### config.mk
export PLATFORM = asap7
export DESIGN_NAME = mem_arbiter
export DESIGN_NICKNAME = d
export VERILOG_FILES = /design/src/rtl/mem_arbiter_pkg.sv /design/src/rtl/mem_arbiter_sel.sv /design/src/rtl/mem_arbiter.sv
export SDC_FILE = /design/constraint.sdc
export NUM_CORES = 1
export LEC_CHECK = 0
export CORE_MARGIN = 0.75
export CORE_UTILIZATION = 40
export CORNER = TC
export CTS_CLUSTER_SIZE = 10
export DETAILED_ROUTE_END_ITERATION = 8
export DONT_BUFFER_PORTS = 1
export GPL_TIMING_DRIVEN = 0
export PLACE_DENSITY = 0.63
export SLEW_MARGIN = 20
export SYNTH_ARGS = -nofsm -noshare
export SYNTH_HDL_FRONTEND = slang
export SYNTH_SLANG_ARGS = --single-unit
export TNS_END_PERCENT = 1
### constraint.sdc
# times in ps, capacitances in fF
create_clock -name clk -period 230 [get_ports clk]
set_input_delay 34.5 -clock clk [delete_from_list [all_inputs] [get_ports clk]]
set_output_delay 34.5 -clock clk [all_outputs]
set_load 1 [all_outputs]
### src/rtl/mem_arbiter_pkg.sv
// Shared types and size encodings for the memory-port arbiter.
// FSM states, owner tags and store-size helpers.
package mem_arbiter_pkg;

    typedef enum logic [1:0] {
        IDLE,
        ACCESS,
        RESP
    } arb_state_e;

    typedef enum logic {
        OWNER_IF,
        OWNER_D
    } arb_owner_e;

    localparam logic [1:0] SIZE_BYTE = 2'b00;
    localparam logic [1:0] SIZE_HALF = 2'b01;
    localparam logic [1:0] SIZE_WORD = 2'b11;

    // 2'b10 has no meaning to mem; treat it as a full word.
    function automatic logic [1:0] fix_size(input logic [1:0] s);
        return (s == 2'b10) ? SIZE_WORD : s;
    endfunction

endpackage

### src/rtl/mem_arbiter_sel.sv
// Two-way one-hot grant selector, data over fetch by default.
// MEM_ARBITER_RR_EN: ties go to the requester that lost last time.
module mem_arbiter_sel
    import mem_arbiter_pkg::*;
(
    input  logic       if_req,
    input  logic       d_req,
    input  arb_owner_e last_win,
    output logic       if_gnt,
    output logic       d_gnt
);

    logic pick_if;

`ifdef MEM_ARBITER_RR_EN
    assign pick_if = (last_win == OWNER_D);
`else
    logic sel_unused;
    assign sel_unused = ^last_win;
    assign pick_if    = 1'b0;
`endif

    always_comb begin
        if_gnt = 1'b0;
        d_gnt  = 1'b0;
        unique case (1'b1)
            (if_req && d_req): begin
                if_gnt = pick_if;
                d_gnt  = !pick_if;
            end
            (d_req && !if_req): d_gnt  = 1'b1;
            (if_req && !d_req): if_gnt = 1'b1;
            default: ;
        endcase
    end

endmodule

### src/rtl/mem_arbiter.sv
// Fetch/LSU arbiter and sequencer for the single combinational mem port.
// Define MEM_ARBITER_RR_EN for round-robin tie breaking.
module mem_arbiter
    import mem_arbiter_pkg::*;
#(
    parameter int BITSIZE = 32,
    parameter int ADDR_W  = 32
) (
    input  logic               clk,
    input  logic               reset_i,
    input  logic               if_req_i,
    input  logic [ADDR_W-1:0]  if_addr_i,
    output logic               if_gnt_o,
    output logic               if_rvalid_o,
    output logic [BITSIZE-1:0] if_rdata_o,
    input  logic               d_req_i,
    input  logic [ADDR_W-1:0]  d_addr_i,
    input  logic               d_we_i,
    input  logic [1:0]         d_size_i,
    input  logic [BITSIZE-1:0] d_wdata_i,
    output logic               d_gnt_o,
    output logic               d_rvalid_o,
    output logic [BITSIZE-1:0] d_rdata_o,
    output logic [ADDR_W-1:0]  mem_addr_o,
    output logic [BITSIZE-1:0] mem_data_o,
    output logic               mem_write_o,
    output logic [1:0]         mem_write_size_o,
    output logic               mem_valid_o,
    input  logic [BITSIZE-1:0] mem_data_i,
    input  logic               mem_valid_i
);

    arb_state_e state, state_n;
    arb_owner_e owner;
    arb_owner_e last_win;
    logic       sel_if, sel_d;
    logic       arb_ok;

`ifndef MEM_ARBITER_RR_EN
    assign last_win = OWNER_IF;
`endif

    mem_arbiter_sel u_sel (
        .if_req   (if_req_i),
        .d_req    (d_req_i),
        .last_win (last_win),
        .if_gnt   (sel_if),
        .d_gnt    (sel_d)
    );

    always_comb begin
        arb_ok      = !reset_i && (state == IDLE || state == RESP);
        if_gnt_o    = arb_ok && sel_if;
        d_gnt_o     = arb_ok && sel_d;
        if_rvalid_o = (state == RESP) && (owner == OWNER_IF);
        d_rvalid_o  = (state == RESP) && (owner == OWNER_D);
        mem_valid_o = (state == ACCESS);
        state_n     = state;
        unique case (state)
            IDLE, RESP: state_n = (if_gnt_o || d_gnt_o) ? ACCESS : IDLE;
            ACCESS:     if (mem_valid_i) state_n = RESP;
            default:    state_n = IDLE;
        endcase
    end

    always_ff @(posedge clk) begin
        if (reset_i) begin
            state            <= IDLE;
            owner            <= OWNER_IF;
            mem_addr_o       <= '0;
            mem_data_o       <= '0;
            mem_write_o      <= 1'b0;
            mem_write_size_o <= 2'b00;
            if_rdata_o       <= '0;
            d_rdata_o        <= '0;
`ifdef MEM_ARBITER_RR_EN
            last_win         <= OWNER_IF;
`endif
        end else begin
            state <= state_n;
            if (d_gnt_o) begin
                owner            <= OWNER_D;
                mem_addr_o       <= d_addr_i;
                mem_data_o       <= d_wdata_i;
                mem_write_o      <= d_we_i;
                mem_write_size_o <= fix_size(d_size_i);
            end else if (if_gnt_o) begin
                owner            <= OWNER_IF;
                mem_addr_o       <= if_addr_i;
                mem_write_o      <= 1'b0;
                mem_write_size_o <= SIZE_WORD;
            end
`ifdef MEM_ARBITER_RR_EN
            if (d_gnt_o || if_gnt_o)
                last_win <= d_gnt_o ? OWNER_D : OWNER_IF;
`endif
            if (state == ACCESS && mem_valid_i) begin
                if (owner == OWNER_D) d_rdata_o  <= mem_data_i;
                else                  if_rdata_o <= mem_data_i;
            end
        end
    end

endmodule

### asap7_excerpts/config.mk
# Excerpt of asap7/config.mk
# The design's config.mk overrides what is set with ?=.
export DONT_USE_CELLS          = *x1p*_ASAP7* *xp*_ASAP7*
export DONT_USE_CELLS          += SDF* ICG*
export IO_PLACER_H             ?= M4
export IO_PLACER_V             ?= M5
export PLACE_DENSITY ?= 0.60
export MIN_ROUTING_LAYER       ?= M2
export MIN_CLK_ROUTING_LAYER   ?= M4
export MAX_ROUTING_LAYER       ?= M7
### asap7_excerpts/tech.lef
# Excerpt of asap7/lef/asap7_tech_1x_201209.lef
LAYER M1
  TYPE ROUTING ;
  DIRECTION VERTICAL ;
  PITCH 0.036 ;
  WIDTH 0.018 ;
END M1
LAYER M2
  TYPE ROUTING ;
  DIRECTION HORIZONTAL ;
  WIDTH 0.018 ;
  PITCH 0.045 0.036 ;
END M2
LAYER M3
  TYPE ROUTING ;
  DIRECTION VERTICAL ;
  PITCH 0.036 ;
  WIDTH 0.018 ;
END M3
LAYER M4
  TYPE ROUTING ;
  DIRECTION HORIZONTAL ;
  PITCH 0.048 ;
  WIDTH 0.024 ;
END M4
LAYER M5
  TYPE ROUTING ;
  DIRECTION VERTICAL ;
  PITCH 0.048 ;
  WIDTH 0.024 ;
END M5
LAYER M6
  TYPE ROUTING ;
  DIRECTION HORIZONTAL ;
  PITCH 0.064 ;
  WIDTH 0.032 ;
END M6
LAYER M7
  TYPE ROUTING ;
  DIRECTION VERTICAL ;
  PITCH 0.064 ;
  WIDTH 0.032 ;
  TYPE ROUTING ;
  DIRECTION VERTICAL ;
END M7
# Excerpt of asap7/lef/asap7sc7p5t_28_R_1x_220121a.lef
SITE asap7sc7p5t
  CLASS CORE ;
  SIZE 0.054 BY 0.270 ;
END asap7sc7p5t
### asap7_excerpts/setRC.tcl
# Excerpt of asap7/setRC.tcl
# kohm/um and fF/um, for estimates until the routed wires are extracted.
set_layer_rc -layer M2 -resistance 4.62311E-02 -capacitance 1.84542E-01
set_layer_rc -layer M3 -resistance 3.63251E-02 -capacitance 1.53955E-01
set_layer_rc -layer M4 -resistance 2.03083E-02 -capacitance 1.89434E-01
set_layer_rc -layer M5 -resistance 1.93005E-02 -capacitance 1.71593E-01
set_layer_rc -layer M6 -resistance 1.18619E-02 -capacitance 1.76146E-01
set_layer_rc -layer M7 -resistance 1.25311E-02 -capacitance 1.47030E-01
set_wire_rc -signal -resistance 3.23151E-02 -capacitance 1.73323E-01
set_wire_rc -clock -resistance 5.13971E-02 -capacitance 1.44549E-01
### asap7_excerpts/cells.lib
/* An excerpt, not the whole library; the values are those that the flow read. Cells: for some kinds
   of gate, the type with the most instances after synthesis. Some cells of the worst setup path
   after layout are included. Delay tables are given for some arcs of that path, cut to the rows and
   columns near its slews and loads. Units and nominal conditions, the same in each file, are given
   once. Other cells, attributes and tables are omitted. */
/* asap7/lib/NLDM/asap7sc7p5t_INVBUF_RVT_TT_nldm_220122.lib.gz */
library (asap7sc7p5t_INVBUF_RVT_TT_nldm_211120) {
  delay_model : table_lookup;
  capacitive_load_unit (1,ff);
  leakage_power_unit : "1pW";
  time_unit : "1ps";
  voltage_unit : "1V";
  input_threshold_pct_fall : 50;
  input_threshold_pct_rise : 50;
  nom_temperature : 25;
  nom_voltage : 0.7;
  output_threshold_pct_fall : 50;
  output_threshold_pct_rise : 50;
  slew_lower_threshold_pct_fall : 10;
  slew_lower_threshold_pct_rise : 10;
  slew_upper_threshold_pct_fall : 90;
  slew_upper_threshold_pct_rise : 90;
  operating_conditions (PVT_0P7V_25C) {
    process : 1;
    temperature : 25;
    voltage : 0.7;
  }
  lu_table_template (delay_template_7x7_x1) {
    variable_1 : input_net_transition;
    variable_2 : total_output_net_capacitance;
  }
  cell (BUFx6f_ASAP7_75t_R) {
    area : 0.1458;
    pin (Y) {
      direction : output;
      function : "A";
      timing () {
        related_pin : "A";
        timing_sense : positive_unate;
        timing_type : combinational;
        cell_rise (delay_template_7x7_x1) {
          index_1 ("10, 20, 40");
          index_2 ("2.88, 5.76");
          values ( \
            "16.4199, 18.8364", \
            "19.7255, 22.1322", \
            "24.7103, 27.1907" \
          );
        }
      }
    }
    pin (A) {
      direction : input;
      capacitance : 1.20287;
    }
  }
  cell (INVx1_ASAP7_75t_R) {
    area : 0.04374;
    leakage_power () {
      value : 51.1588;
    }
    pin (Y) {
      direction : output;
      function : "!A";
    }
    pin (A) {
      direction : input;
      capacitance : 0.619928;
    }
  }
  cell (INVx3_ASAP7_75t_R) {
    area : 0.0729;
    pin (Y) {
      direction : output;
      function : "!A";
      timing () {
        related_pin : "A";
        timing_sense : negative_unate;
        timing_type : combinational;
        cell_rise (delay_template_7x7_x1) {
          index_1 ("10, 20");
          index_2 ("2.88, 5.76");
          values ( \
            "9.49277, 13.3293", \
            "12.6132, 17.0909" \
          );
        }
      }
    }
    pin (A) {
      direction : input;
      capacitance : 1.76686;
    }
  }
  cell (INVx4_ASAP7_75t_R) {
    area : 0.08748;
    pin (Y) {
      direction : output;
      function : "!A";
      timing () {
        related_pin : "A";
        timing_sense : negative_unate;
        timing_type : combinational;
        cell_fall (delay_template_7x7_x1) {
          index_1 ("5, 10");
          index_2 ("2.88, 5.76");
          values ( \
            "5.77387, 8.1719", \
            "7.3937, 9.92727" \
          );
        }
      }
    }
    pin (A) {
      direction : input;
      capacitance : 2.33645;
    }
  }
}
/* asap7/lib/NLDM/asap7sc7p5t_SEQ_RVT_TT_nldm_220123.lib */
library (asap7sc7p5t_SEQ_RVT_TT_nldm_220123) {
  lu_table_template (delay_template_7x7) {
    variable_1 : input_net_transition;
    variable_2 : total_output_net_capacitance;
  }
  cell (DFFHQNx1_ASAP7_75t_R) {
    area : 0.2916;
    leakage_power () {
      value : 229.737;
    }
    pin (QN) {
      direction : output;
      function : "IQN";
      timing () {
        related_pin : "CLK";
        timing_sense : non_unate;
        timing_type : rising_edge;
        cell_rise (delay_template_7x7) {
          index_1 ("10, 20, 40");
          index_2 ("0.72, 1.44");
          values ( \
            "48.6113, 53.4897", \
            "51.8696, 56.7494", \
            "57.2704, 62.1524" \
          );
        }
      }
    }
    pin (CLK) {
      direction : input;
      capacitance : 0.474736;
    }
    pin (D) {
      direction : input;
      capacitance : 0.558822;
    }
    ff (IQN,IQNN) {
      clocked_on : "CLK";
      next_state : "!D";
    }
  }
}
/* asap7/lib/NLDM/asap7sc7p5t_SIMPLE_RVT_TT_nldm_211120.lib.gz */
library (asap7sc7p5t_SIMPLE_RVT_TT_nldm_211120) {
  lu_table_template (delay_template_7x7_x1) {
    variable_1 : input_net_transition;
    variable_2 : total_output_net_capacitance;
  }
  cell (NAND2x1_ASAP7_75t_R) {
    area : 0.08748;
    leakage_power () {
      value : 91.2355;
    }
    pin (Y) {
      direction : output;
      function : "(!A) + (!B)";
    }
    pin (A) {
      direction : input;
      capacitance : 0.990183;
    }
    pin (B) {
      direction : input;
      capacitance : 0.990331;
    }
  }
  cell (OR3x2_ASAP7_75t_R) {
    area : 0.10206;
    pin (Y) {
      direction : output;
      function : "(A) + (B) + (C)";
      timing () {
        related_pin : "B";
        timing_sense : positive_unate;
        timing_type : combinational;
        cell_fall (delay_template_7x7_x1) {
          index_1 ("5, 10, 20");
          index_2 ("1.44, 2.88");
          values ( \
            "34.2486, 38.3978", \
            "35.4206, 39.5707", \
            "37.7936, 41.9452" \
          );
        }
      }
    }
    pin (A) {
      direction : input;
      capacitance : 0.59146;
    }
    pin (B) {
      direction : input;
      capacitance : 0.551112;
    }
    pin (C) {
      direction : input;
      capacitance : 0.58047;
    }
  }
}
Word level (Yosys, flattened, before mapping):

Index checks and enable logic that the tools add are counted.
Widths: inputs -> output; s select.

* register bits after elaboration: 134
* bits of input ports: 136
* output and inout bits: 136
* word-level logic and storage cells: 46

* equal/unequal tests: 4
* muxes and demuxes: 13
* bitwise gates (word level): 1
* reduce and logical (&&, ||, !) cells: 20

Operator list (count)
* $mux 32: 2
* $logic_and 1x1->1: 9
* $mux 2: 4
* $mux 1: 6
* $eq 2x2->1 const B: 2
* $pmux 2 s2: 1
* $reduce_and 2->1: 2
* $reduce_or 2->1: 2
* $logic_not 1->1: 3
* $eq 2x1->1 const B: 1
* $logic_not 2->1: 1
* $logic_or 1x1->1: 2
* $ne 2x1->1 const B: 1
* $reduce_bool 2->1: 1
* $not 1->1: 1

Logic depth before layout (Yosys ltp):

* depth in word-level cells: 8
* gate-level depth with buffers: 8
* gate-level depth less buffers: 5

By module:

From an unflattened synthesis, not the netlist that was laid out.

* cells, all modules: 727
* area total of the unflattened synthesis: 95.134 µm²

Modules (own cells, without submodules)
* mem_arbiter: times used 1, cells an instance 724, area each 94.857 µm², sequential area each 39.074 µm²
* mem_arbiter_sel: times used 1, cells an instance 3, area each 0.277 µm², sequential area each 0.000 µm²

Least setup slack after synthesis:

Ideal clock, no wire load.

* kind: register to register
* from: reg state[0]
* to: reg mem_addr_o[25]
* library setup time: 20.1 ps
* data arrival time: 213.9 ps
* required time: 209.9 ps
* path slack: -4.0 ps
* cell stages (with the launch flop): 9
* buffers on the path: 3
* period minus slack after synthesis: 234.0 ps
* cells stage by stage: DFFHQNx1 BUFx6f INVx2 OR3x2 INVx2 BUFx12f BUFx12f AO21x1 OA211x2

* longest elaborated chain between the ends: 5
* elaborated cells on any way between the ends: 8
* those cells by class: 1 x eq/ne; 1 x mux; 6 x reduce/logical

Ends and longest elaborated chain
* from (decl): RTL line mem_arbiter.sv:33 `arb_state_e state, state_n;`
* from (signal assigned): RTL line mem_arbiter.sv:80 `state <= state_n;`
* $eq 2x2->1 or $logic_not 2->1 (tied branches): RTL line mem_arbiter.sv:52 `arb_ok = !reset_i && (state == IDLE || state == RESP);`
* $logic_or 1x1->1 (*): RTL line mem_arbiter.sv:52
* $logic_and 1x1->1 (*): RTL line mem_arbiter.sv:52
* $logic_and 1x1->1, on equally long branches: RTL line mem_arbiter.sv:54, mem_arbiter.sv:53
* $mux 32 or $reduce_bool 2->1 (tied branches)
* to (signal assigned): RTL line mem_arbiter.sv:83 `mem_addr_o <= d_addr_i;`
* to (signal assigned): RTL line mem_arbiter.sv:89 `mem_addr_o <= if_addr_i;`
* to (decl): RTL line mem_arbiter.sv:24 `output logic [ADDR_W-1:0] mem_addr_o,`

Mark *: on every way between the ends. The rest lies on a longest branch, timed or not.
A chain may end at the register's enable or synchronous reset.

Worst setup path after layout:

* from: reg state[0]
* to: out d_gnt_o

* longest elaborated chain between the ends: 4
* elaborated cells on any way between the ends: 5
* those cells by class: 1 x eq/ne; 4 x reduce/logical

Ends and longest elaborated chain
* $eq 2x2->1 or $logic_not 2->1 (tied branches): RTL line mem_arbiter.sv:52
* $logic_or 1x1->1 (*): RTL line mem_arbiter.sv:52
* $logic_and 1x1->1 (*): RTL line mem_arbiter.sv:52
* $logic_and 1x1->1 (*): RTL line mem_arbiter.sv:54 `d_gnt_o = arb_ok && sel_d;`
* to (decl): RTL line mem_arbiter.sv:21 `output logic d_gnt_o,`

Marked as above.

Cells and area after synthesis, for the excerpt's cell types:

Cells by type
* INVx1: count 137, total area 5.992 µm²
* DFFHQNx1: count 134, total area 39.074 µm²
* NAND2x1: count 96, total area 8.398 µm²
* BUFx6f: count 7, total area 1.021 µm²
* OR3x2: count 1, total area 0.102 µm²
* types not in the excerpt (18): count 290, total area 28.898 µm²
* all cells: count 665, total area 83.485 µm²

Cell delays on the worst setup path of the routed design:

Loads are pin plus wire capacitance. Wire resistance can move a delay away from a plain table lookup.

* kind: register to output
* clock arrival at the launching flip-flop: 81.9 ps

Arcs
* DFFHQNx1: arc CLK->QN, edges rise->rise, wire delay to the input 0.0 ps, input slew 14.5 ps, load 1.22 fF, arc delay 53.4 ps
* BUFx6f: arc A->Y, edges rise->rise, wire delay to the input 0.0 ps, input slew 22.4 ps, load 3.43 fF, arc delay 20.7 ps
* INVx4: arc A->Y, edges rise->fall, wire delay to the input 0.3 ps, input slew 9.8 ps, load 1.29 fF, arc delay 5.9 ps
* OR3x2: arc B->Y, edges fall->fall, wire delay to the input 0.1 ps, input slew 4.9 ps, load 2.87 fF, arc delay 38.2 ps
* INVx3: arc A->Y, edges fall->rise, wire delay to the input 0.4 ps, input slew 19.7 ps, load 3.35 fF, arc delay 13.1 ps
* BUFx12f: arc A->Y, edges rise->rise, wire delay to the input 0.6 ps, input slew 15.4 ps, load 4.17 fF, arc delay 17.8 ps
* BUFx12f: arc A->Y, edges rise->rise, wire delay to the input 1.0 ps, input slew 8.8 ps, load 4.61 fF, arc delay 15.8 ps

* data arrival time: 250.0 ps
* required time: 195.5 ps
* path slack: -54.5 ps

==> metrics.txt <==
Num CTS Buffers 17; Slew headroom 81.1%; Yosys cell types 23; Yosys reg bits 134; routed wl M3 1.22 mm; max-slew violation count 0; synth top area cells DFFHQNx1 (47%), OA211x2 (13%), NAND2x1 (10%), INVx1 (7.2%), AO21x1 (6.8%); DP Area 86.6 um^2; Period minus WS final 285 ps; max frequency 3.51 GHz; final wirelength 2.51 mm; final HPWL from detailed placement 1.51 mm; Final Setup Violations 129; IO Pins 272; status complete, but fails checks; xor and xnor area share after synthesis 0%; grt total ovfl 0; Worst-Skew Late Latency 82 ps; Filler cells 918; wl on M2 830 um; fin nets 1172; most frequent cells after synthesis INVx1 (137), DFFHQNx1 (134), NAND2x1 (96); share of cells above drive strength 1 57.3%; CTS clk-pin slew, worst paths 15 ps; Mapped Nets 801; first-pass GRT wire length 3.22 mm; I/O Buffers 0; die width 15.9 um; maximum fanout along the worst path 5; Die ar. 254 um^2; largest area contributor in the netlist DFFHQNx1; area delta synth->final 44.2%; unrepaired setup endpoints after global routing yes; pin count of the biggest net entering global routing 17; max_cap viols 0; clk sink count 134; final hold vios 0; pwr/cell area 15900 mW/mm^2; M4 WL post-DR 321 um; ys async rst share 0%; Compound-Gate Fraction of Synth Area 25.0%; synth warn 1; Die Height 15.9 um; leakage 113 nW; Yosys top cell area share 46.8%; H-tree levels 4; FP Rows 53; Hold Path Class primary input to register; failing checks negative setup slack; post-synthesis adder-cell area fraction 0%; Antenna Cells 0; Syn Area/Cell 0.126 um^2; 1st-pass router iterations 4; DR vias 7641; post-layout util 58.4%; routability congestion estimate 0.552; Setup crit start kind register; Post-Syn Area 83.5 um^2; top-count cell post-synth INVx1; worst slack, placed -19.1 ps; simple-gate share of the synthesized area 15.1%; fin worst setup slack -54.5 ps; Crit path arrival time 250 ps; top_reg_cell synth DFFHQNx1; Syn Inst Count 665; Min Hold Slack 4.12 ps; Req. time, crit path 196 ps; Max Root-Sink Buffers 2; DRT iter0 DRCs 108; post-synthesis sequential area ratio 46.8%; Total GRT Usage 10.1%; critical path class register to output pin; DRC viols 0; total power 0.00192 W; Post-DRT Antenna Nets 0; clock root cell BUFx4; CP endpoint kind output pin; DR WL/cell 2.18 um; CTS tree built; worst vdd ir 6.19 mV; Clock Skew 4.13 ps; initial core utilization 40.5%; vias in the first global route 6659; largest family of logic cells by synthesized area compound AO/OA/AOI/OAI gates; core area 206 um^2; Tcrit/Tclk final 124%; Slew @ Worst Pin 60.5 ps; fin area 120 um^2; DR vias/cell 6.62
worst paths after layout:
kind	start	to	depth (start not counted)	slack (ps)
max reg2reg	state[0]	mem_data_o[19]	10	-48
min	d_addr_i[29]	mem_addr_o[29]	3	4
max	state[0]	d_gnt_o	6	-55
min reg2reg	mem_write_size_o[1]	mem_write_size_o[1]	1	59
per-layer routing:
layer | GRT usage [%] | part of all wire (%) | vias up
M1 | - | - | 2869
M2 | 21.2 | 33 | 3929
M3 | 19.4 | 48 | 662
M4 | 5.24 | 13 | 181
M5 | 3.79 | 5.7 | 0
M6 | 0 | 0 | 0
M7 | 0 | 0 | -
cells in the final DEF, fill, tap and decap left out, drive strengths merged:
master   instances
AND2            35
AND3             3
AND4             2
AO21            65
AO22             1
AOI21            2
AOI211           1
AOI221           1
BUF            426
CKINVDC          1
DFFHQN         134
INV            147
NAND2           96
NOR2             2
OA21            33
OA211           95
OR3              3
OR4              2
state kept, by name (all words and copies together) (netlist names):
| signal | cells |
|---|---|
| mem_write_size_o | 2 |
| mem_data_o | 32 |
| d_rdata_o | 32 |
| state | 2 |
| mem_addr_o | 32 |
| mem_write_o | 1 |
| if_rdata_o | 32 |
| owner | 1 |
power by group:
group	internal [W]	switching [W]	total, W
logic	0.000200	0.000150	0.000350
clock network	0.000475	0.000311	0.000785
registers	0.000756	0.0000266	0.000782
total	0.00143	0.000487	0.00192
critical path, cell delays in order, from the launching register on:
cell,delay (ps)
DFFHQNx1,53
BUFx6f,21
INVx4,6
OR3x2,38
INVx3,13
BUFx12f,18
BUFx12f,16
logic make-up after synthesis:
kind of cell,Yosys count
compound gates,198
buf+inv,190
simple gates,143
flops,134
metrics by stage:
step | setup TNS [ps] | cells
6_report | -3299 | 1155
5_1_grt | -3908 | 1155
4_1_cts | -2887 | 974
3_5_place_dp | -1544 | 771
3_3_place_gp | -1509 | 771
2_1_floorplan | -102 | 665
repair_timing:
action / CTS / global route
hold buffers: 163 / 180
setup endpoints to repair: 126 / 134
hold endpoints to repair: 134 / 104
gates cloned: 1 / 0
pin swaps: 8 / 10
setup buffers: 7 / 1
gates resized for setup: 34 / 14
layout make-up:
cell class	count	area [um^2]	share of cell area [%]
clock buffer	23	4.97	4.13
timing repair buffer	352	25.9	21.5
buffer	51	6.62	5.50
sequential	134	39.1	32.5
clock inverter	9	1.09	0.908
inverter	139	6.15	5.11
tap	106	3.09	2.57
multi-input combinational	341	33.5	27.8
No activity file was read; power rests on OpenSTA's default activity.
